### src/rtl/load_issue_unit_pkg.sv
// Shared widths, FIFO entry layout and FSM encoding for the load issue unit.
package load_issue_unit_pkg;
    localparam int TAG_W          = 6;
    localparam int ADDR_W         = 16;
    localparam int DATA_W         = 16;
    localparam int TIMEOUT_DEF    = 15;
    localparam int ENTRY_W        = TAG_W + ADDR_W;
    localparam int ENTRY_ADDR_LSB = 0;
    localparam int ENTRY_TAG_LSB  = ADDR_W;

    typedef enum logic [2:0] {
        IDLE  = 3'd0,
        POP   = 3'd1,
        LATCH = 3'd2,
        REQ   = 3'd3,
        WB    = 3'd4
    } state_t;
endpackage

### src/rtl/load_issue_unit_timeout.sv
// Saturating cycle counter that flags the last allowed wait cycle of a memory request.
module load_timeout_ctr #(
    parameter int LIMIT = 15
) (
    input  logic clk,
    input  logic reset,
    input  logic clear,
    input  logic enable,
    output logic expire
);
    localparam int CNT_W = (LIMIT > 1) ? $clog2(LIMIT) : 1;

    logic [CNT_W-1:0] count_r;

    // Count enabled cycles, holding at the limit so a stalled request cannot wrap.
    always_ff @(posedge clk) begin
        if (reset) begin
            count_r <= '0;
        end else if (clear) begin
            count_r <= '0;
        end else if (enable && (count_r != CNT_W'(LIMIT - 1))) begin
            count_r <= count_r + CNT_W'(1);
        end
    end

    assign expire = enable && (count_r == CNT_W'(LIMIT - 1));
endmodule

### src/rtl/load_issue_unit.sv
// Pops load entries from a FIFO, issues one memory read at a time and hands the
// result (or a timeout error) to the register-file writeback port.
module load_issue_unit #(
    parameter int TAG_W   = load_issue_unit_pkg::TAG_W,
    parameter int ADDR_W  = load_issue_unit_pkg::ADDR_W,
    parameter int DATA_W  = load_issue_unit_pkg::DATA_W,
    parameter int TIMEOUT = load_issue_unit_pkg::TIMEOUT_DEF
) (
    input  logic                    clk,
    input  logic                    reset,
    input  logic                    fifo_empty,
    input  logic [TAG_W+ADDR_W-1:0] fifo_dout,
    output logic                    fifo_rd,
    output logic                    mem_req,
    output logic [ADDR_W-1:0]       mem_addr,
    input  logic                    mem_ack,
    input  logic [DATA_W-1:0]       mem_rdata,
    output logic                    wb_valid,
    input  logic                    wb_ready,
    output logic [TAG_W-1:0]        wb_tag,
    output logic [DATA_W-1:0]       wb_data,
    output logic                    wb_err,
    output logic                    busy,
    output logic [15:0]             load_count
);
    import load_issue_unit_pkg::*;

    state_t              state_r;
    state_t              state_s;
    logic                fifo_rd_r;
    logic                mem_req_r;
    logic                wb_valid_r;
    logic                busy_r;
    logic [TAG_W-1:0]    tag_r;
    logic [ADDR_W-1:0]   addr_r;
    logic [DATA_W-1:0]   data_r;
    logic                err_r;
    logic [15:0]         count_r;
    logic                ctr_enable_s;
    logic                ctr_clear_s;
    logic                expire_s;

    assign ctr_enable_s = (state_r == REQ);
    assign ctr_clear_s  = (state_r != REQ);

    load_timeout_ctr #(
        .LIMIT (TIMEOUT)
    ) u_timeout (
        .clk    (clk),
        .reset  (reset),
        .clear  (ctr_clear_s),
        .enable (ctr_enable_s),
        .expire (expire_s)
    );

    // Next-state logic; an acknowledge in the final allowed cycle beats the timeout.
    always_comb begin
        state_s = state_r;
        case (state_r)
            IDLE: begin
                if (!fifo_empty) state_s = POP;
                else             state_s = IDLE;
            end
            POP:   state_s = LATCH;
            LATCH: state_s = REQ;
            REQ: begin
                if (mem_ack || expire_s) state_s = WB;
                else                     state_s = REQ;
            end
            WB: begin
                if (wb_ready) state_s = IDLE;
                else          state_s = WB;
            end
            default: state_s = IDLE;
        endcase
    end

    // State register; control outputs are decoded from the next state so they leave flops.
    always_ff @(posedge clk) begin
        if (reset) begin
            state_r    <= IDLE;
            fifo_rd_r  <= 1'b0;
            mem_req_r  <= 1'b0;
            wb_valid_r <= 1'b0;
            busy_r     <= 1'b0;
        end else begin
            state_r    <= state_s;
            fifo_rd_r  <= (state_s == POP);
            mem_req_r  <= (state_s == REQ);
            wb_valid_r <= (state_s == WB);
            busy_r     <= (state_s != IDLE);
        end
    end

    // Entry capture (FIFO data lands one cycle after the pop), read result and completion count.
    always_ff @(posedge clk) begin
        if (reset) begin
            tag_r   <= '0;
            addr_r  <= '0;
            data_r  <= '0;
            err_r   <= 1'b0;
            count_r <= 16'd0;
        end else begin
            case (state_r)
                LATCH: begin
                    tag_r  <= fifo_dout[ENTRY_TAG_LSB +: TAG_W];
                    addr_r <= fifo_dout[ENTRY_ADDR_LSB +: ADDR_W];
                end
                REQ: begin
                    if (mem_ack) begin
                        data_r <= mem_rdata;
                        err_r  <= 1'b0;
                    end else if (expire_s) begin
                        data_r <= '0;
                        err_r  <= 1'b1;
                    end
                end
                WB: begin
                    if (wb_ready) count_r <= count_r + 16'd1;
                end
                default: begin
                end
            endcase
        end
    end

    assign fifo_rd    = fifo_rd_r;
    assign mem_req    = mem_req_r;
    assign mem_addr   = addr_r;
    assign wb_valid   = wb_valid_r;
    assign wb_tag     = tag_r;
    assign wb_data    = data_r;
    assign wb_err     = err_r;
    assign busy       = busy_r;
    assign load_count = count_r;
endmodule

### config.mk
export PLATFORM = asap7
export DESIGN_NAME = load_issue_unit
export DESIGN_NICKNAME = d
export VERILOG_FILES = /design/src/rtl/load_issue_unit_pkg.sv /design/src/rtl/load_issue_unit_timeout.sv /design/src/rtl/load_issue_unit.sv
export SDC_FILE = /design/constraint.sdc
export NUM_CORES = 1
export LEC_CHECK = 0
export CAP_MARGIN = 10
export CORE_MARGIN = 1
export CORE_UTILIZATION = 62
export CORNER = BC
export CTS_CLUSTER_SIZE = 10
export DETAILED_ROUTE_END_ITERATION = 12
export DONT_BUFFER_PORTS = 1
export PLACE_DENSITY = 0.81
export SYNTH_ARGS = -nofsm -noshare
export SYNTH_HDL_FRONTEND = slang
export SYNTH_SLANG_ARGS = --single-unit
### constraint.sdc
# times in ps, capacitances in fF
create_clock -name clk -period 220 [get_ports clk]
set_input_delay 0 -clock clk [delete_from_list [all_inputs] [get_ports clk]]
set_output_delay 0 -clock clk [all_outputs]
set_load 1 [all_outputs]
==> results by group, run 1 <==
Yosys
  • Mean area per synthesized cell: 0.127 µm²
  • Register area share after synthesis: 0.439
  • Cell area after synthesis: 43.2 µm²
  • Top cell type's share of synthesized area: 0.439
  • Synth unique cells: 32
  • Yosys reg bits: 65
  • Dominant cell type by area after synthesis: DFFHQNx1
  • Warnings, synthesis: 1
  • Top post-synthesis cells by area: DFFHQNx1 (44%), NAND2x1 (8.5%), INVx1 (6.7%), OA211x2 (5.9%), AOI21x1 (4.3%)
  • Ys flop type: DFFHQNx1
  • Synth Instances: 340
  • Top-count cell post-synth: INVx1
  • Post-synth ARST share: 0
  • Commonest cells in the synthesized netlist: INVx1 (66), DFFHQNx1 (65), NAND2x1 (42)
  • Mapped Nets: 383

Floorplanning
  • Top-Level Pins: 102
  • Die H: 10.3 µm
  • Rows: 30
  • Initial Utilization: 0.642
  • DIE WIDTH: 10.3 µm
  • Core ar.: 67.4 µm²
  • Die ar.: 107 µm²

Clock network
  • H-tree depth: 3
  • Later-pin clock latency in the skew report: 46 ps
  • PostCTS Resize Cnt: 0
  • Clock Tree Root: BUFx2
  • Cts bufs inserted: 9
  • Clock-pin slew on the worst setup and hold paths: 24 ps
  • CTS Sinks: 65
  • CTS tree: built
  • CTS max path bufs: 2

Pwr
  • Lkg Pwr: 0.0361 µW
  • Max VDD drop: 6170 µV
  • Power Density: 17300 nW/µm²
  • Final Total Pwr: 1000 µW

Min path
  • WHS Path Cells: 6
  • Tightest Hold Check Type: primary input to register
  • Critical hold path startpoint: mem_rdata[6]

Setup path
  • Crit-path max cell delay: 61 ps
  • Critical path endpoint: wb_data[9]
  • CP delay by family, top: buffers and inverters
  • Crit path buf inv count: 3
  • CP max stage cell: DFFHQNx1
  • CP max FO: 17
  • R2r startpoint: state_r[1]
  • Critical Path Start: state_r[1]
  • CP Class: register to register
  • Most frequent CP cell: BUFx2
  • Nature of the critical path endpoint: register
  • Crit path cell chain: NOR2x1 > AND3x1 > BUFx3 > NAND2x1 > BUFx2 > AOI21x1 > BUFx2
  • R2R setup slack: 19 ps
  • Worst Reg-to-Reg Cells: 7
  • Worst Path Required: 258 ps
  • Critical R2R Capture: wb_data[9]
  • CP Depth: 7
  • Critical path arrival: 239 ps
  • Startpoint types: register

Finish
  • Ratio of cells with drive above 1 in the final layout: 0.475
  • Filler-free cell count of the finished design: 569
  • Synthesis-to-layout area growth: 33.9%
  • Diodes inserted: 0
  • Fill count: 267
  • Fin nets: 547

Global route
  • Grt total ovfl: 0
  • Vias in the first global route: 3353
  • Pin count of the biggest net entering global routing: 30
  • First-pass GRT wire length: 1.44 mm
  • GRT Resource Usage Total: 0.102

STA
  • Actual slew at the worst max-slew pin: 127 ps
  • Worst rel slew slack: 0.602
  • Final WS setup: 18.8 ps
  • Pins over their slew limit: 0
  • Final worst-path cycle share: 0.914
  • Final hold vios: 0
  • Hold WS: 3.96 ps
  • Fin crit period: 201 ps
  • Post-route setup TNS: 0 ps
  • Final setup fails: 0
  • Clock Skews: 4.03 ps
  • Max Clk Rate: 4.97 GHz
  • RSZ-0062 raised after global routing: false

Run status
  • Status: finished clean

Job
  • Max Cap Violations: 0

Drt
  • Vias: 3659
  • DRC: 0
  • Drt total wl: 1.01 mm
  • DRT iter0 DRCs: 99
  • Vias per std cell: 6.43
  • Number of detailed-route iterations in the first pass: 3
  • DR WL/cell: 1.77 µm
  • Antenna Violating Nets Remaining: 0

Placed design
  • Port bufs: 0
  • HPWL after DPL: 554 µm
  • Dpl cells: 387
  • Place WS: 32.1 ps
  • GPL Wtd Cong: 0.540
[flip-flops by register name, summed over array words and instances, names as in the netlist]
| name | count |
|---|---|
| mem_req | 1 |
| busy | 1 |
| wb_tag | 6 |
| u_timeout.count_r | 4 |
| fifo_rd | 1 |
| state_r | 3 |
| load_count | 16 |
| wb_err | 1 |
| wb_data | 16 |
| mem_addr | 16 |
[layer usage]
layer	vias up	routed length (µm)	global-route usage
M1	1436	-	-
M2	1862	313	0.197
M3	280	536	0.208
M4	81	99	0.0439
M5	0	58	0.0484
M6	0	0	0
M7	-	0	0
[logic make-up after synthesis]
family	synth area share
xor gates and xnor gates	0.0223
DFF	0.439
buffers and inverters	0.106
and+or+nand+nor	0.235
AOI/OAI and AO/OA	0.198
[layout by cell type (no fill, tap or decap), drive strengths merged, types with 2 or more instances in the layout]
cell,count
NAND2,42
AND5,3
OR5,5
AND2,10
AND3,15
OAI21,9
OR2,5
NOR3,2
OR4,8
AO31,2
DFFHQN,65
NOR2,7
XNOR2,3
OA21,2
XOR2,3
OR3,10
AOI21,16
BUF,189
AO21,20
INV,67
OA211,22
[worst min path at each step]
stage	to	slack [ps]
after floorplan	fifo_rd	3
after global placement	mem_req	-2
after detailed placement	mem_req	-2
after CTS	mem_addr[12]	-17
after global routing	fifo_rd	1
final	wb_data[6]	4
[tightest hold or removal path: stages]
cell and delay [ps]:
BUFx2 11, BUFx2 13, NAND2x1 7, BUFx2 13, AOI21x1 6, BUFx2 13
[repair_timing]
action / 4_1_cts / 5_1_grt
hold endpoints to repair: 61 / 43
setup buffers: 0 / 0
hold buffers: 101 / 65
[per-stage QoR]
step                      utilization  instance area [µm²]
after global routing            0.859                 57.9
after global placement          0.654                 44.0
after CTS                       0.789                 53.1
after detailed placement        0.654                 44.0
final                           0.859                 57.9
after floorplan                     -                 43.2
[where the power goes]
part / internal (µW) / switching, µW / leakage [µW]
combinational: 92.9 / 76.5 / 0.0241
sequential: 477 / 17.7 / 0.0107
clock: 179 / 160 / 0.00134
total: 749 / 254 / 0.0361
[final cells by class]
class | instances | area, µm² | area share
multi-input cells | 188 | 19.7 | 0.340
flip-flops and latches | 65 | 19.0 | 0.327
repair buffers | 173 | 12.8 | 0.222
inverters | 67 | 2.95 | 0.0509
well taps | 60 | 1.75 | 0.0302
clock buffers | 16 | 1.74 | 0.0300
(Power assumes the default switching activity.)
==> run 2, diff against run 1 <==
--- a/config.mk
+++ b/config.mk
@@ -12,6 +12,7 @@
 export CTS_CLUSTER_SIZE = 10
 export DETAILED_ROUTE_END_ITERATION = 12
 export DONT_BUFFER_PORTS = 1
+export MAX_ROUTING_LAYER = M5
 export PLACE_DENSITY = 0.81
 export SYNTH_ARGS = -nofsm -noshare
 export SYNTH_HDL_FRONTEND = slang
==> results by group, run 2 (same netlist as run 1, synthesis figures left out) <==
Run status
  • Status: finished clean

Placed design
  • HPWL after DPL: 554 µm
  • Area after DPL: 44.0 µm²
  • Place WS: 32.5 ps
  • GPL Wtd Cong: 0.572
  • Port bufs: 0

Floorplanning
  • Top-Level Pins: 102
  • Die H: 10.3 µm
  • DIE WIDTH: 10.3 µm
  • Initial Utilization: 0.642
  • Core ar.: 67.4 µm²
  • Die ar.: 107 µm²
  • Rows: 30

Clock network
  • Clock-pin slew on the worst setup and hold paths: 21 ps
  • CTS max path bufs: 2
  • PostCTS Resize Cnt: 0
  • H-tree depth: 3
  • CTS tree: built
  • Clock Tree Root: BUFx2
  • CTS Sinks: 65
  • Later-pin clock latency in the skew report: 44 ps
  • CTS Hold Bufs: 102
  • Post-CTS Setup Inserts: 0
  • Cts bufs inserted: 9

Global route
  • First-pass GRT wire length: 1.42 mm
  • GRT Resource Usage Total: 0.131
  • M2 global-route usage: 0.191
  • Pin count of the biggest net entering global routing: 30
  • GR Layer Usage M4: 0.0368
  • Grt total ovfl: 0
  • Top Usage Layer GRT: M3
  • M3 Use GR: 0.208
  • Vias in the first global route: 3203

Finish
  • Diodes inserted: 0
  • Most frequent cells in the layout: BUFx2 (174), INVx1 (66), DFFHQNx1 (65)
  • Commonest non-fill, non-tap cell in the layout: BUFx2
  • Fin nets: 546
  • Ratio of cells with drive above 1 in the final layout: 0.473
  • Core Util, Final: 0.854
  • Final instance area: 57.5 µm²
  • Synthesis-to-layout area growth: 33.1%

Min path
  • WHS Path Cells: 5
  • Hold EP: load_count[2]
  • Tightest Hold Check Type: primary input to register
  • Critical hold path startpoint: wb_ready

STA
  • Fin crit period: 196 ps
  • Final WS setup: 23.8 ps
  • Final setup fails: 0
  • Max Clk Rate: 5.10 GHz
  • Post-route setup TNS: 0 ps
  • Hold WS: 2.84 ps
  • RSZ-0062 raised after global routing: false
  • Clock Skews: 3.70 ps
  • Worst rel slew slack: 0.594
  • Final worst-path cycle share: 0.892
  • Pins over their slew limit: 0
  • Actual slew at the worst max-slew pin: 130 ps
  • Final hold vios: 0

Drt
  • Vias per std cell: 6.43
  • DRT iter0 DRCs: 49
  • M2 WL: 321 µm
  • Vias: 3646
  • Number of detailed-route iterations in the first pass: 3
  • M4 wire length: 87 µm
  • Wire length on M3: 527 µm
  • Antenna Violating Nets Remaining: 0
  • DRC: 0
  • Drt total wl: 1.00 mm
  • DR WL/cell: 1.77 µm

Setup path
  • R2r startpoint: state_r[1]
  • R2R setup slack: 24 ps
  • CP max FO: 17
  • Nature of the critical path endpoint: register
  • CP Class: register to register
  • Startpoint types: register
  • Worst Reg-to-Reg Cells: 7
  • Critical path arrival: 233 ps
  • Critical R2R Capture: wb_data[0]
  • Worst Path Required: 257 ps

Pwr
  • Max VDD drop: 5740 µV
  • Lkg Pwr: 0.0358 µW
  • Power Density: 16600 nW/µm²

Job
  • Max Cap Violations: 0
run 2: cell types whose count changed in the layout (fill, tap and decap cells not counted), sizes merged:
cell	delta
BUF	-3
INV	+1
run 2: per-stage QoR:
stage	std cells	total power (µW)
final	567	952
after global routing	567	975
after CTS	504	921
after detailed placement	387	606
after global placement	387	605
after floorplan	340	605
run 2: critical path, cell delays in order (launching register included):
cell and delay, ps:
DFFHQNx1 59, NOR2x1 24, AND3x1 21, BUFx3 30, NAND2x1 11, BUFx2 16, AOI21x1 8, BUFx2 17
run 2: worst max-delay path by stage:
stage                  startpoint             end  slack (ps)  cells past startpoint
floorplan           load_count[0]  load_count[15]          36                      5
detailed placement     state_r[1]  load_count[15]          32                      4
global placement       state_r[1]  load_count[15]          34                      4
global route           state_r[1]     wb_data[10]          19                      7
finish                 state_r[1]      wb_data[0]          24                      7
CTS                    state_r[1]      wb_data[0]          29                      7
run 2: where the power goes:
group          total [µW]  internal, µW  switching [µW]
sequential            494           477            17.5
combinational         169          92.6            76.6
clock                 289           130             158
total                 952           700             252
run 2: metal layers:
metal | vias up | part of all wire
M1 | 1433 | -
M2 | 1872 | 0.32
M3 | 265 | 0.52
M4 | 76 | 0.087
M5 | 0 | 0.067
M6 | 0 | 0
M7 | - | 0
run 2: layout make-up:
class                           count  area, µm²
Clock inverter                      1     0.0729
Clock buffer                       14       1.36
Inverter                           67       2.95
Sequential cell                    65       19.0
Multi-Input combinational cell    188       19.7
Timing Repair Buffer              172       12.8
Tap cell                           60       1.75
Fill cell                         275       9.86
==> run 3, diff against run 2 <==
--- a/config.mk
+++ b/config.mk
@@ -6,6 +6,7 @@
 export NUM_CORES = 1
 export LEC_CHECK = 0
 export CAP_MARGIN = 10
+export CORE_ASPECT_RATIO = 0.75
 export CORE_MARGIN = 1
 export CORE_UTILIZATION = 62
 export CORNER = BC
@@ -14,6 +15,7 @@
 export DONT_BUFFER_PORTS = 1
 export MAX_ROUTING_LAYER = M5
 export PLACE_DENSITY = 0.81
+export SLEW_MARGIN = 40
 export SYNTH_ARGS = -nofsm -noshare
 export SYNTH_HDL_FRONTEND = slang
 export SYNTH_SLANG_ARGS = --single-unit
==> results by group, run 3 (same netlist as run 1, synthesis figures left out) <==
Pwr
  • Max VDD drop: 7450 µV
  • Lkg Pwr: 0.0364 µW
  • Power Density: 18000 nW/µm²

Drt
  • Wire length on M3: 487 µm
  • DRT iter0 DRCs: 109
  • Vias per std cell: 6.48
  • M4 wire length: 119 µm
  • Vias: 3651
  • DRC: 0
  • M2 WL: 346 µm
  • Antenna Violating Nets Remaining: 0
  • Drt total wl: 1.02 mm
  • DR WL/cell: 1.82 µm
  • Number of detailed-route iterations in the first pass: 4

Placed design
  • Port bufs: 0
  • HPWL after DPL: 537 µm
  • GPL Wtd Cong: 0.569

Global route
  • Vias in the first global route: 3199
  • Grt total ovfl: 0
  • Pin count of the biggest net entering global routing: 46
  • GRT Resource Usage Total: 0.134
  • First-pass GRT wire length: 1.45 mm

Floorplanning
  • Core ar.: 67.5 µm²
  • DIE WIDTH: 11.6 µm
  • Die H: 9.23 µm
  • Initial Utilization: 0.640
  • Top-Level Pins: 102
  • Die ar.: 107 µm²
  • Rows: 26

STA
  • Final worst-path cycle share: 0.948
  • Final setup fails: 0
  • Worst rel slew slack: 0.617
  • Pins over their slew limit: 0
  • RSZ-0062 raised after global routing: false
  • Clock Skews: 3.99 ps
  • Post-route setup TNS: 0 ps
  • Fin crit period: 209 ps
  • Final hold vios: 0
  • Actual slew at the worst max-slew pin: 123 ps
  • Max Clk Rate: 4.80 GHz

Setup path
  • Nature of the critical path endpoint: register
  • CP Class: register to register
  • Worst Path Required: 260 ps
  • CP max FO: 17
  • Critical path arrival: 249 ps
  • Startpoint types: register
  • Worst Reg-to-Reg Cells: 8

Finish
  • Fill count: 265
  • Synthesis-to-layout area growth: 34.1%
  • Commonest non-fill, non-tap cell in the layout: BUFx2
  • Fin nets: 549
  • Ratio of cells with drive above 1 in the final layout: 0.477
  • Diodes inserted: 0
  • Core Util, Final: 0.859
  • Most frequent cells in the layout: BUFx2 (178), INVx1 (66), DFFHQNx1 (65)

Clock network
  • Clock-pin slew on the worst setup and hold paths: 26 ps
  • Later-pin clock latency in the skew report: 47 ps
  • H-tree depth: 3
  • CTS Sinks: 65
  • Clock Tree Root: BUFx2
  • CTS tree: built
  • CTS max path bufs: 2
  • Cts bufs inserted: 9

Job
  • Max Cap Violations: 0

Min path
  • WHS Path Cells: 5
  • Tightest Hold Check Type: primary input to register

Run status
  • Status: finished clean
run 3: timing repair:
item	in CTS	in global routing
hold endpoints to repair	61	41
setup buffers	0	0
hold buffers	101	68
gates resized for setup	0	0
run 3: power by group:
group	total [µW]	switching (µW)	internal, µW
clock	378	180	198
combinational	168	76.5	91.5
sequential	495	18.3	477
total	1040	275	766
run 3: worst paths after layout:
check,slack (ps),from,to
setup / recovery,11,state_r[1],wb_data[11]
hold / removal,0.4,wb_ready,state_r[2]
setup reg to reg,11,state_r[1],wb_data[11]
hold reg to reg,43,wb_err,wb_err
run 3: per-layer routing:
metal	part of all wire	GRT usage
M7	0	-
M6	0	-
M5	0.067	0.0414
M4	0.12	0.0486
M3	0.48	0.197
M2	0.34	0.219
run 3: worst max-delay path, stage by stage, from the launching register on:
cell and delay, ps:
DFFHQNx1 60, NOR2x1 25, AND3x1 21, BUFx3 31, NAND2x1 9, BUFx2 16, AOI21x1 8, BUFx2 17
BUFx2 12
run 3: per-stage QoR:
stage	hold WS, ps	instances	setup slack [ps]	power [µW]	area (µm²)
6_report	0.390	563	11.5	1040	58.0
5_1_grt	0.280	563	7.38	1060	58.0
4_1_cts	-36.5	495	25.1	1010	53.0
3_5_place_dp	-0.301	378	32.2	604	43.7
3_3_place_gp	0.748	378	34.3	604	43.7
2_1_floorplan	3.10	340	35.7	605	43.2
run 3: cell type report:
class	count	area, µm²	share of cell area
multi-input cells	188	19.7	0.339
flip-flops and latches	65	19.0	0.327
repair buffers	175	12.9	0.223
inverters	67	2.95	0.0508
clock buffers	12	1.65	0.0284
well taps	52	1.52	0.0262
clock inverters	4	0.335	0.00578
